### config.mk
export PLATFORM = asap7
export DESIGN_NAME = key_event_ctrl
export DESIGN_NICKNAME = d
export VERILOG_FILES = /design/src/rtl/key_event_ctrl.sv
export SDC_FILE = /design/constraint.sdc
export NUM_CORES = 1
export LEC_CHECK = 0
export BUFFER_PORTS_ARGS = -buffer_cell BUFx4_ASAP7_75t_R
export CAP_MARGIN = 20
export CORE_UTILIZATION = 42
export CORNER = TC
export DETAILED_ROUTE_END_ITERATION = 6
export HOLD_SLACK_MARGIN = 15.0
export SYNTH_ARGS = -nofsm -noshare
export SYNTH_HDL_FRONTEND = slang
export SYNTH_SLANG_ARGS = --single-unit
### constraint.sdc
# times in ps, capacitances in fF
create_clock -name CLK -period 960 [get_ports CLK]
set_input_delay 192 -clock CLK [delete_from_list [all_inputs] [get_ports CLK]]
set_output_delay 192 -clock CLK [all_outputs]
set_load 2 [all_outputs]
### src/rtl/key_event_ctrl.sv
// -----------------------------------------------------------------------------
// key_event_ctrl
//   Debounce / press sequencer for one active-low key. Consumes the falling and
//   rising edge pulses from detect_module plus the raw pin, and emits clean
//   one-cycle press, long-press and release events and a debounced key level.
//
// Parameters
//   T10MS   debounce window in clocks, minus 1
//   T_LONG  hold time from PRESSED entry to Key_Long, minus 1
//   T_REP   auto-repeat period, minus 1 (present only with KEY_REPEAT_EN)
//
// Ports
//   CLK          in   system clock
//   RSTn         in   asynchronous active-low reset
//   Pin_In       in   raw key pin, low = pressed
//   H2L_Sig      in   falling-edge pulse from detect_module
//   L2H_Sig      in   rising-edge pulse from detect_module
//   Key_Press    out  1-cycle debounced press (and auto-repeat pulses)
//   Key_Long     out  1-cycle long-press event
//   Key_Release  out  1-cycle debounced release
//   Key_State    out  1 while the key is debounced-down
//
// Build option
//   KEY_REPEAT_EN  when defined, HELD emits a Key_Press every T_REP+1 clocks.
//
// States
//   IDLE    | key up, waiting for a falling edge
//   DB_DOWN | debouncing a press, edges ignored
//   PRESSED | key down, timing towards Key_Long
//   HELD    | key down past the long-press time
//   DB_UP   | debouncing a release, edges ignored
// -----------------------------------------------------------------------------
module key_event_ctrl #(
  parameter logic [25:0] T10MS  = 26'd499_999,
  parameter logic [25:0] T_LONG = 26'd49_999_999
`ifdef KEY_REPEAT_EN
  , parameter logic [25:0] T_REP = 26'd9_999_999
`endif
) (
  input  logic CLK,
  input  logic RSTn,
  input  logic Pin_In,
  input  logic H2L_Sig,
  input  logic L2H_Sig,
  output logic Key_Press,
  output logic Key_Long,
  output logic Key_Release,
  output logic Key_State
);

  typedef enum logic [2:0] {
    IDLE    = 3'd0,
    DB_DOWN = 3'd1,
    PRESSED = 3'd2,
    HELD    = 3'd3,
    DB_UP   = 3'd4
  } state_t;

  state_t      state_q;
  logic [25:0] cnt_q;
  logic        pin_s1_q, pin_s2_q;
  logic        h2l_q, l2h_q;
  logic        press_q, long_q, rel_q, down_q;
`ifdef KEY_REPEAT_EN
  logic [25:0] rep_q;
`endif

  // Pin synchroniser and edge-pulse capture share one register stage so the
  // FSM always acts on inputs from a common clock. Both pulses high at once is
  // not a legal detector output and is dropped here.
  always_ff @(posedge CLK or negedge RSTn) begin
    if (!RSTn) begin
      pin_s1_q <= 1'b1;
      pin_s2_q <= 1'b1;
      h2l_q    <= 1'b0;
      l2h_q    <= 1'b0;
    end else begin
      pin_s1_q <= Pin_In;
      pin_s2_q <= pin_s1_q;
      h2l_q    <= H2L_Sig & ~L2H_Sig;
      l2h_q    <= L2H_Sig & ~H2L_Sig;
    end
  end

  always_ff @(posedge CLK or negedge RSTn) begin
    if (!RSTn) begin
      state_q <= IDLE;
      cnt_q   <= '0;
      press_q <= 1'b0;
      long_q  <= 1'b0;
      rel_q   <= 1'b0;
      down_q  <= 1'b0;
`ifdef KEY_REPEAT_EN
      rep_q   <= '0;
`endif
    end else begin
      press_q <= 1'b0;
      long_q  <= 1'b0;
      rel_q   <= 1'b0;
`ifdef KEY_REPEAT_EN
      // Held at zero outside HELD so every HELD entry starts a fresh period.
      rep_q   <= '0;
`endif
      case (state_q)
        IDLE: begin
          if (h2l_q) begin
            state_q <= DB_DOWN;
            cnt_q   <= '0;
          end
        end
        DB_DOWN: begin
          if (cnt_q == T10MS) begin
            cnt_q <= '0;
            if (!pin_s2_q) begin
              state_q <= PRESSED;
              press_q <= 1'b1;
              down_q  <= 1'b1;
            end else begin
              state_q <= IDLE;
            end
          end else begin
            cnt_q <= cnt_q + 26'd1;
          end
        end
        PRESSED: begin
          // A release edge beats the long-press terminal count.
          if (l2h_q) begin
            state_q <= DB_UP;
            cnt_q   <= '0;
          end else if (cnt_q == T_LONG) begin
            state_q <= HELD;
            cnt_q   <= '0;
            long_q  <= 1'b1;
          end else begin
            cnt_q <= cnt_q + 26'd1;
          end
        end
        HELD: begin
          if (l2h_q) begin
            state_q <= DB_UP;
            cnt_q   <= '0;
          end
`ifdef KEY_REPEAT_EN
          else if (rep_q == T_REP) begin
            press_q <= 1'b1;
          end else begin
            rep_q <= rep_q + 26'd1;
          end
`endif
        end
        DB_UP: begin
          if (cnt_q == T10MS) begin
            cnt_q <= '0;
            if (pin_s2_q) begin
              state_q <= IDLE;
              rel_q   <= 1'b1;
              down_q  <= 1'b0;
            end else begin
              // Bounce: key is still down, return without re-arming Key_Long.
              state_q <= HELD;
            end
          end else begin
            cnt_q <= cnt_q + 26'd1;
          end
        end
        default: begin
          state_q <= IDLE;
          cnt_q   <= '0;
          down_q  <= 1'b0;
        end
      endcase
    end
  end

  assign Key_Press   = press_q;
  assign Key_Long    = long_q;
  assign Key_Release = rel_q;
  assign Key_State   = down_q;

endmodule

==> flow_metrics.tcl, run 1 <==
set metrics [dict create \
    drv_cap 0 \
    clkTransAtPathRegs_ps 32 \
    grt_pass1_wl_um 781 \
    period_share_pct 40.4 \
    max_freq_mhz 2580 \
    drc 0 \
    setup_viol 0 \
    stdcell_count 288 \
    start_util_pct 42.9 \
    crit_chain "OR5x1, OR2x2, OR4x1, OR3x1, AO221x2, OA211x2" \
    min_period_ps 388 \
    path_max_fanout 26 \
    endpoint_kind "register" \
    critPathMaxStageDelay_ps 78 \
    root_buffer "BUFx2" \
    tns_ps 0 \
    synth_ff_type "DFFASRHQNx1" \
    grt_setup_unrepaired "false" \
    grt_max_degree 38 \
    synthArstFlopShare_pct 100 \
    routed_wl_um 466 \
    final_layout_size_suffix_gt1_share_pct 28.1 \
    cts_tree "done" \
    crit_path_top_delay_cell "DFFASRHQNx1" \
    worst_pin_slew_ps 105 \
    outcome "finished clean" \
    worstRegToRegCells 6 \
    area_delta_synth_final_pct 14.5 \
    finalMaxSlewViolations 0 \
    nNetsFinal 232 \
    clk-insertion-delay-late_ps 52 \
    die_h_um 10.2 \
    startpoint_type "register" \
    hold_class "reg -> reg" \
    clock-sinks 37 \
    cts.path.max_buffers 2 \
    peakVddDrop_v 0.00142 \
    port_buffers 8 \
    synth_cell_types 31 \
    grt_pass1_vias 1715 \
    skew_ps 4.85 \
    post-cts-setup-buffer-count 0 \
    power_density_mw_per_mm2 3340 \
    synth_seq_area_share_pct 49.5 \
    vias_per_cell 6.39 \
    yosys_warnings 1 \
    drt_iter0_drc 62 \
    cts_hold_buffers 0 \
    core-area_um2 66.0 \
    cts_htree_levels 2 \
    fill_cells 359 \
    die_w_um 10.2 \
    cp.required_ps 1007 \
    drtAntennaViolNets 0 \
    p_leak_nw 21.5 \
    min_path_cells 1 \
    syn_area_um2 28.3 \
    slew_headroom_pct 67.3 \
    layout_common_cells "DFFASRHQNx1 (37), TIEHIx1 (37), INVx1 (18)" \
    netlist_instances 182 \
    postSynthAreaPerCell_um2 0.156 \
    ioPinCount 9 \
    rows 30 \
    critPathArrivalTime_ps 435 \
    first_pass_iters 4 \
    place.detailed.hpwl_um 334 \
    ys_seq_elements 37 \
    num_antenna_cells 0 \
    place_congestion 0.532 \
    postCtsResizedCells 0 \
    cts_buffers 5 \
    die-area_um2 104 \
    routedWlPerCell_um 1.62 \
    path_class "reg -> reg" \
    grt_usage_pct 5.96 \
    gr-total-overflow 0 \
    hold_viol_final 0 \
    numPlacedInstances 280 \
    routed-via-count 1840 \
    fin_total_pwr_mw 0.108 \
]
==> critical path: cells and delay by family (launching register included) <==
kind / cells / cell delay, ps
flip-flops: 1 / 78
AO/OA/AOI/OAI: 2 / 140
AND/OR/NAND/NOR: 4 / 162
==> flip-flops by register name, summed over array words and instances (netlist names) <==
register and flops:
state_q 3, pin_s1_q 1, Key_Release 1, l2h_q 1, Key_Press 1, pin_s2_q 1
Key_Long 1, Key_State 1, cnt_q 26, h2l_q 1
==> final timing paths <==
check / start / end / slack (ps)
max reg2reg: cnt_q[2] / cnt_q[20] / 572
min reg2reg: pin_s1_q / pin_s2_q / 46
max in group asynchronous: RSTn / pin_s2_q / 755
min in group asynchronous: RSTn / cnt_q[12] / 149
max: cnt_q[2] / cnt_q[20] / 572
min: pin_s1_q / pin_s2_q / 46
==> per-layer routing <==
metal  vias up  routed length, um  GRT usage (%)
M6           0                  0              0
M1         701                  -              -
M7           -                  0              0
M3          78                227           11.4
M4          14                 33           1.72
M5           0                 10           1.79
M2        1047                195           14.3
==> metrics by stage <==
step	util, %	worst slack, ps	area, um^2	hold WS (ps)
after global placement	48.2	582	31.8	47.1
after detailed placement	48.2	579	31.8	47.6
after global routing	49.1	562	32.4	48.7
after floorplan	-	620	29.9	46.6
final	49.1	572	32.4	45.9
after CTS	49.1	573	32.4	46.2
==> power by group <==
part | switching [mW] | leakage [nW] | internal, mW
combinational | 0.0276 | 15.5 | 0.0193
sequential | 0.00526 | 5.44 | 0.0335
clock | 0.0142 | 0.546 | 0.00835
==> synthesized netlist by cell type, drive strengths merged, types with 2 or more instances <==
cell type	n	share of area (%)
DFFASRHQN	37	50
AND2	8	3.3
OA21	2	0.72
BUF	6	2.2
OR3	8	2.5
AO21	2	0.62
NAND2	16	4.9
AND4	7	2.5
NOR2	5	1.5
XOR2	5	2.8
OAI21	10	4.1
AND3	16	5.7
OR5	6	2.5
INV	18	2.8
OA211	7	2.9
OR4	15	5.5
OR2	7	2.3
==> cells by family (layout without fill, tap and decap cells) <==
family                    after synthesis  after routing  synth area share, %
DFF                                    37             37                 49.5
and+or+nand+nor                        88             88                 30.7
buffers and inverters                  24             34                 4.94
other                                   1             37                0.154
AOI/OAI and AO/OA                      27             27                 11.8
xor gates and xnor gates                5              5                 2.83
==> area by class of cell <==
cell class / count / area [um^2] / share of cell area, %
timing repair buffer: 8 / 0.816 / 2.52
clock buffer: 8 / 0.583 / 1.80
tap: 60 / 1.75 / 5.40
tie: 37 / 1.62 / 4.99
inverter: 18 / 0.787 / 2.43
sequential: 37 / 14.0 / 43.3
multi-input combinational: 120 / 12.8 / 39.6
Note: power is estimated with default switching activity, not from simulation.
==> run 2, diff against run 1 <==
==> constraint.sdc (replaced) <==
# times in ps, capacitances in fF
create_clock -name CLK -period 360 [get_ports CLK]
set_input_delay 72 -clock CLK [delete_from_list [all_inputs] [get_ports CLK]]
set_output_delay 72 -clock CLK [all_outputs]
set_load 2 [all_outputs]
==> run 2 against run 1 <==
Against the previous run:
- register-to-register slack lost 570 ps
- largest power group unchanged
- core utilization is 3.8 points higher
- critical path type unchanged
- combinational power increased to 3.3 times the previous value
- sequential share of layout area fell by 3.1 points
==> flow_metrics.tcl, run 2 (synthesized netlist as in run 1, its figures left out) <==
set metrics [dict create \
    first_pass_iters 3 \
    postCtsResizedCells 0 \
    drt_iter0_drc 71 \
    grt_pass1_wl_um 820 \
    switching_power_mw 0.136 \
    place.detailed.hpwl_um 355 \
    hold_viol_final 0 \
    routed-via-count 1981 \
    grt_max_degree 38 \
    regMostFlops "cnt_q" \
    gr-total-overflow 0 \
    final_layout_size_suffix_gt1_share_pct 34.5 \
    min_period_ps 355 \
    top_regs "cnt_q (26), state_q (3)" \
    peakVddDrop_v 0.00307 \
    skew_ps 5.78 \
    rows 30 \
    port_buffers 8 \
    routedWlPerCell_um 1.63 \
    hold_class "in -> reg" \
    ioPinCount 9 \
    drtAntennaViolNets 0 \
    grt_setup_unrepaired "false" \
    path_max_fanout 15 \
    period_share_pct 98.6 \
    cp.required_ps 413 \
    largest_register_ffs 26 \
    power_frac_clock_pct 25.1 \
    grt_pass1_vias 1759 \
    die_h_um 10.2 \
    swShare_pct 40.0 \
    die-area_um2 104 \
    power_density_mw_per_mm2 9690 \
    p_int_mw 0.203 \
    slew_headroom_pct 66.2 \
    cts_buffers 5 \
    max_freq_mhz 2820 \
    path_class "reg -> reg" \
    cts_tree "done" \
    vias_per_cell 6.35 \
    layout_common_cells "DFFASRHQNx1 (37), TIEHIx1 (37), BUFx3 (22)" \
    startpoint_type "register" \
    tns_ps 0 \
    cts_htree_levels 2 \
    drv_cap 0 \
    cts_hold_buffers 0 \
    start_util_pct 42.9 \
    grt_usage_pct 6.31 \
    clock-sinks 37 \
    worst_pin_slew_ps 108 \
    clkTransAtPathRegs_ps 35 \
    outcome "finished clean" \
    clk-insertion-delay-late_ps 54 \
    routed_wl_um 507 \
    core-area_um2 66.0 \
    combPwrFrac_pct 46.0 \
    cts.path.max_buffers 2 \
    die_w_um 10.2 \
    area_delta_synth_final_pct 23.4 \
    p_seq_share_pct 28.9 \
    nNetsFinal 256 \
    drc 0 \
    root_buffer "BUFx2" \
    critPathArrivalTime_ps 408 \
    setup_viol 0 \
    endpoint_kind "register" \
    num_antenna_cells 0 \
    post-place-ws_ps 5.44 \
    p_leak_nw 26.6 \
    place_congestion 0.529 \
    finalMaxSlewViolations 0 \
    setup_slack_ps 4.88 \
]
## run 2: changes by cell type in the layout (fill, tap and decap cells not counted), sizes merged
cell,before,now
BUF,16,39
OR4,15,16
## run 2: timing repair
action	in CTS	in global routing
setup buffers	1	5
setup endpoints to repair	1	4
gates cloned	0	1
pin swaps	0	1
## run 2: routing by layer
metal,wire (um),up-vias,global-route usage [%]
M1,-,752,-
M3,246,89,11.7
M2,219,1127,15.7
M4,31,13,1.92
M5,10,0,1.67
M6,0,0,0
M7,0,-,0
## run 2: power groups by stage
| stage | sequential, mW | clock [mW] | combinational [mW] |
|---|---|---|---|
| after global routing | 0.0985 | 0.0889 | 0.163 |
| after CTS | 0.0979 | 0.0854 | 0.150 |
| final | 0.0980 | 0.0849 | 0.156 |
| after floorplan | 0.102 | 0 | 0.132 |
| after global placement | 0.102 | 0 | 0.147 |
| after detailed placement | 0.102 | 0 | 0.146 |
## run 2: worst paths after layout
kind | slack [ps] | endpoint | start | cells after the start
setup / recovery | 5 | cnt_q[17] | cnt_q[4] | 7
hold / removal | 21 | pin_s1_q | Pin_In | 1
setup reg to reg | 5 | cnt_q[17] | cnt_q[4] | 7
hold reg to reg | 45 | pin_s2_q | pin_s1_q | 1
max in group asynchronous | 268 | pin_s2_q | RSTn | 1
min in group asynchronous | 23 | cnt_q[20] | RSTn | 1
## run 2: critical path, stage by stage, from the launching register on
cell         delay [ps]
DFFASRHQNx1          73
OR5x1                56
OR2x2                34
OR4x1                39
OR3x1                32
AO221x2              59
BUFx3                37
AND2x4               22
## run 2: cell type report
cell class	instances	area (um^2)
Fill cell	365	31.1
Sequential cell	37	14.0
Multi-Input combinational cell	121	12.9
Timing Repair Buffer	31	2.89
Tap cell	60	1.75
Tie cell	37	1.62
Clock buffer	8	0.919
Inverter	18	0.787
## run 2: through the flow
stage	instances	utilization [%]	area (um^2)	hold slack [ps]	power, mW
after floorplan	218	-	29.9	45.3	0.234
after global placement	297	50.5	33.3	46.9	0.248
after detailed placement	297	50.5	33.3	47.4	0.248
after CTS	306	52.0	34.3	21.1	0.333
after global routing	312	52.9	34.9	17.7	0.350
final	312	52.9	34.9	21.3	0.339
==> run 3, diff against run 2 <==
--- a/config.mk
+++ b/config.mk
@@ -5,7 +5,7 @@
 export SDC_FILE = /design/constraint.sdc
 export NUM_CORES = 1
 export LEC_CHECK = 0
-export BUFFER_PORTS_ARGS = -buffer_cell BUFx4_ASAP7_75t_R
+export BUFFER_PORTS_ARGS = -buffer_cell BUFx3_ASAP7_75t_R
 export CAP_MARGIN = 20
 export CORE_UTILIZATION = 42
 export CORNER = TC
==> run 3 against run 2 <==
Against the previous run:
- combinational power about the same
- sequential power hardly changed
- die area is the same
- global-route usage barely moved
- fmax up 2.2%
- critical path depth did not move
- cell count unchanged
- count of clock-buffer cells in the layout unchanged
- register-to-register slack better by 8 ps
- routed wire length shrank 0.99%
- critical path type unchanged
- largest power group unchanged
==> flow_metrics.tcl, run 3 (synthesized netlist as in run 1, its figures left out) <==
set metrics [dict create \
    layout_common_cells "DFFASRHQNx1 (37), TIEHIx1 (37), BUFx3 (30)" \
    endpoint_kind "register" \
    grt_max_degree 38 \
    setup_slack_ps 12.6 \
    outcome "finished clean" \
    numPlacedInstances 298 \
    grt_pass1_vias 1699 \
    ioPinCount 9 \
    cp.required_ps 410 \
    path_buf_inv 1 \
    final_layout_size_suffix_gt1_share_pct 34.5 \
    place.detailed.hpwl_um 368 \
    startpoint_type "register" \
    routed_wl_um 502 \
    dr_wl_m3_um 242 \
    p_leak_nw 26.1 \
    grt_pass1_wl_um 816 \
    clk-insertion-delay-late_ps 54 \
    peakVddDrop_v 0.00299 \
    vias_per_cell 6.18 \
    drtAntennaViolNets 0 \
    clock-sinks 37 \
    cts_tree "done" \
    final_util_pct 52.6 \
    cts_htree_levels 2 \
    hold_class "in -> reg" \
    routed-via-count 1928 \
    reg2reg_slack_ps 13 \
    setup_viol 0 \
    core-area_um2 66.0 \
    grt_setup_unrepaired "false" \
    drc 0 \
    min_period_ps 347 \
    placed_cell_area_um2 33.3 \
    grt_usage_pct 6.32 \
    whs_ps 21.8 \
    cts_buffers 5 \
    worst_pin_slew_ps 116 \
    largest_register_ffs 26 \
    place_congestion 0.549 \
    fin_area_um2 34.7 \
    routedWlPerCell_um 1.61 \
    crit_family "simple AND/OR/NAND/NOR gates" \
    post-place-ws_ps 11.8 \
    die_h_um 10.2 \
    area_delta_synth_final_pct 22.7 \
    root_buffer "BUFx2" \
    finalMaxSlewViolations 0 \
    period_share_pct 96.5 \
    skew_ps 6.50 \
    drv_cap 0 \
    path_max_fanout 12 \
    first_pass_iters 2 \
    hold_viol_final 0 \
    start_util_pct 42.9 \
    max_freq_mhz 2880 \
    top_regs "cnt_q (26), state_q (3)" \
    rows 30 \
    tns_ps 0 \
    postCtsResizedCells 0 \
    stdcell_count 312 \
    power_density_mw_per_mm2 9680 \
    gr-total-overflow 0 \
    crit_chain "OR5x1, OR2x2, OR4x1, OR3x1, AO221x2, BUFx3, AND2x4" \
    clkTransAtPathRegs_ps 34 \
    critPathArrivalTime_ps 397 \
    port_buffers 8 \
    die_w_um 10.2 \
    drt_iter0_drc 38 \
    die-area_um2 104 \
    wl_m4_um 25 \
    regMostFlops "cnt_q" \
    num_antenna_cells 0 \
    critPathMaxStageDelay_ps 72 \
    cts.path.max_buffers 2 \
    nNetsFinal 256 \
    path_class "reg -> reg" \
    slew_headroom_pct 63.9 \
    crit_path_top_delay_cell "DFFASRHQNx1" \
    fin_total_pwr_mw 0.336 \
    wl_m2_um 221 \
]
-- run 3: cell types whose count changed in the layout (fill, tap and decap cells not counted) --
cell / change
BUFx6f: -1
BUFx2: +1
BUFx3: +8
BUFx4: -8
-- run 3: cell type report --
cell class	count	area, um^2
Multi-Input combinational cell	121	12.9
Fill cell	369	31.3
Tap cell	60	1.75
Timing Repair Buffer	31	2.70
Sequential cell	37	14.0
Inverter	18	0.787
Tie cell	37	1.62
Clock buffer	8	0.919
-- run 3: metal layers --
layer | part of all wire, % | vias to the layer above | GRT usage (%)
M4 | 5.0 | 16 | 1.72
M5 | 2.4 | 0 | 1.88
M7 | 0 | - | 0
M3 | 48 | 73 | 11.6
M1 | - | 752 | -
M6 | 0 | 0 | 0
M2 | 44 | 1087 | 16.0
-- run 3: power breakdown --
part	switching [mW]	internal [mW]
Combinational	0.0853	0.0695
Clock	0.0392	0.0442
Sequential	0.00870	0.0893
Total	0.133	0.203
-- run 3: path summary, 6_finish.rpt --
path / cells past startpoint / from / end
worst min-delay path: 2 / H2L_Sig / l2h_q
worst max register to register: 7 / cnt_q[4] / cnt_q[9]
min in group asynchronous: 1 / RSTn / cnt_q[19]
worst min register to register: 1 / pin_s1_q / pin_s2_q
worst max-delay path: 7 / cnt_q[4] / cnt_q[9]
max in group asynchronous: 1 / RSTn / pin_s1_q
-- run 3: timing repair --
item,in CTS,in global routing
hold buffers,1,0
setup buffers,0,4
hold endpoints to repair,1,0
setup endpoints to repair,0,4
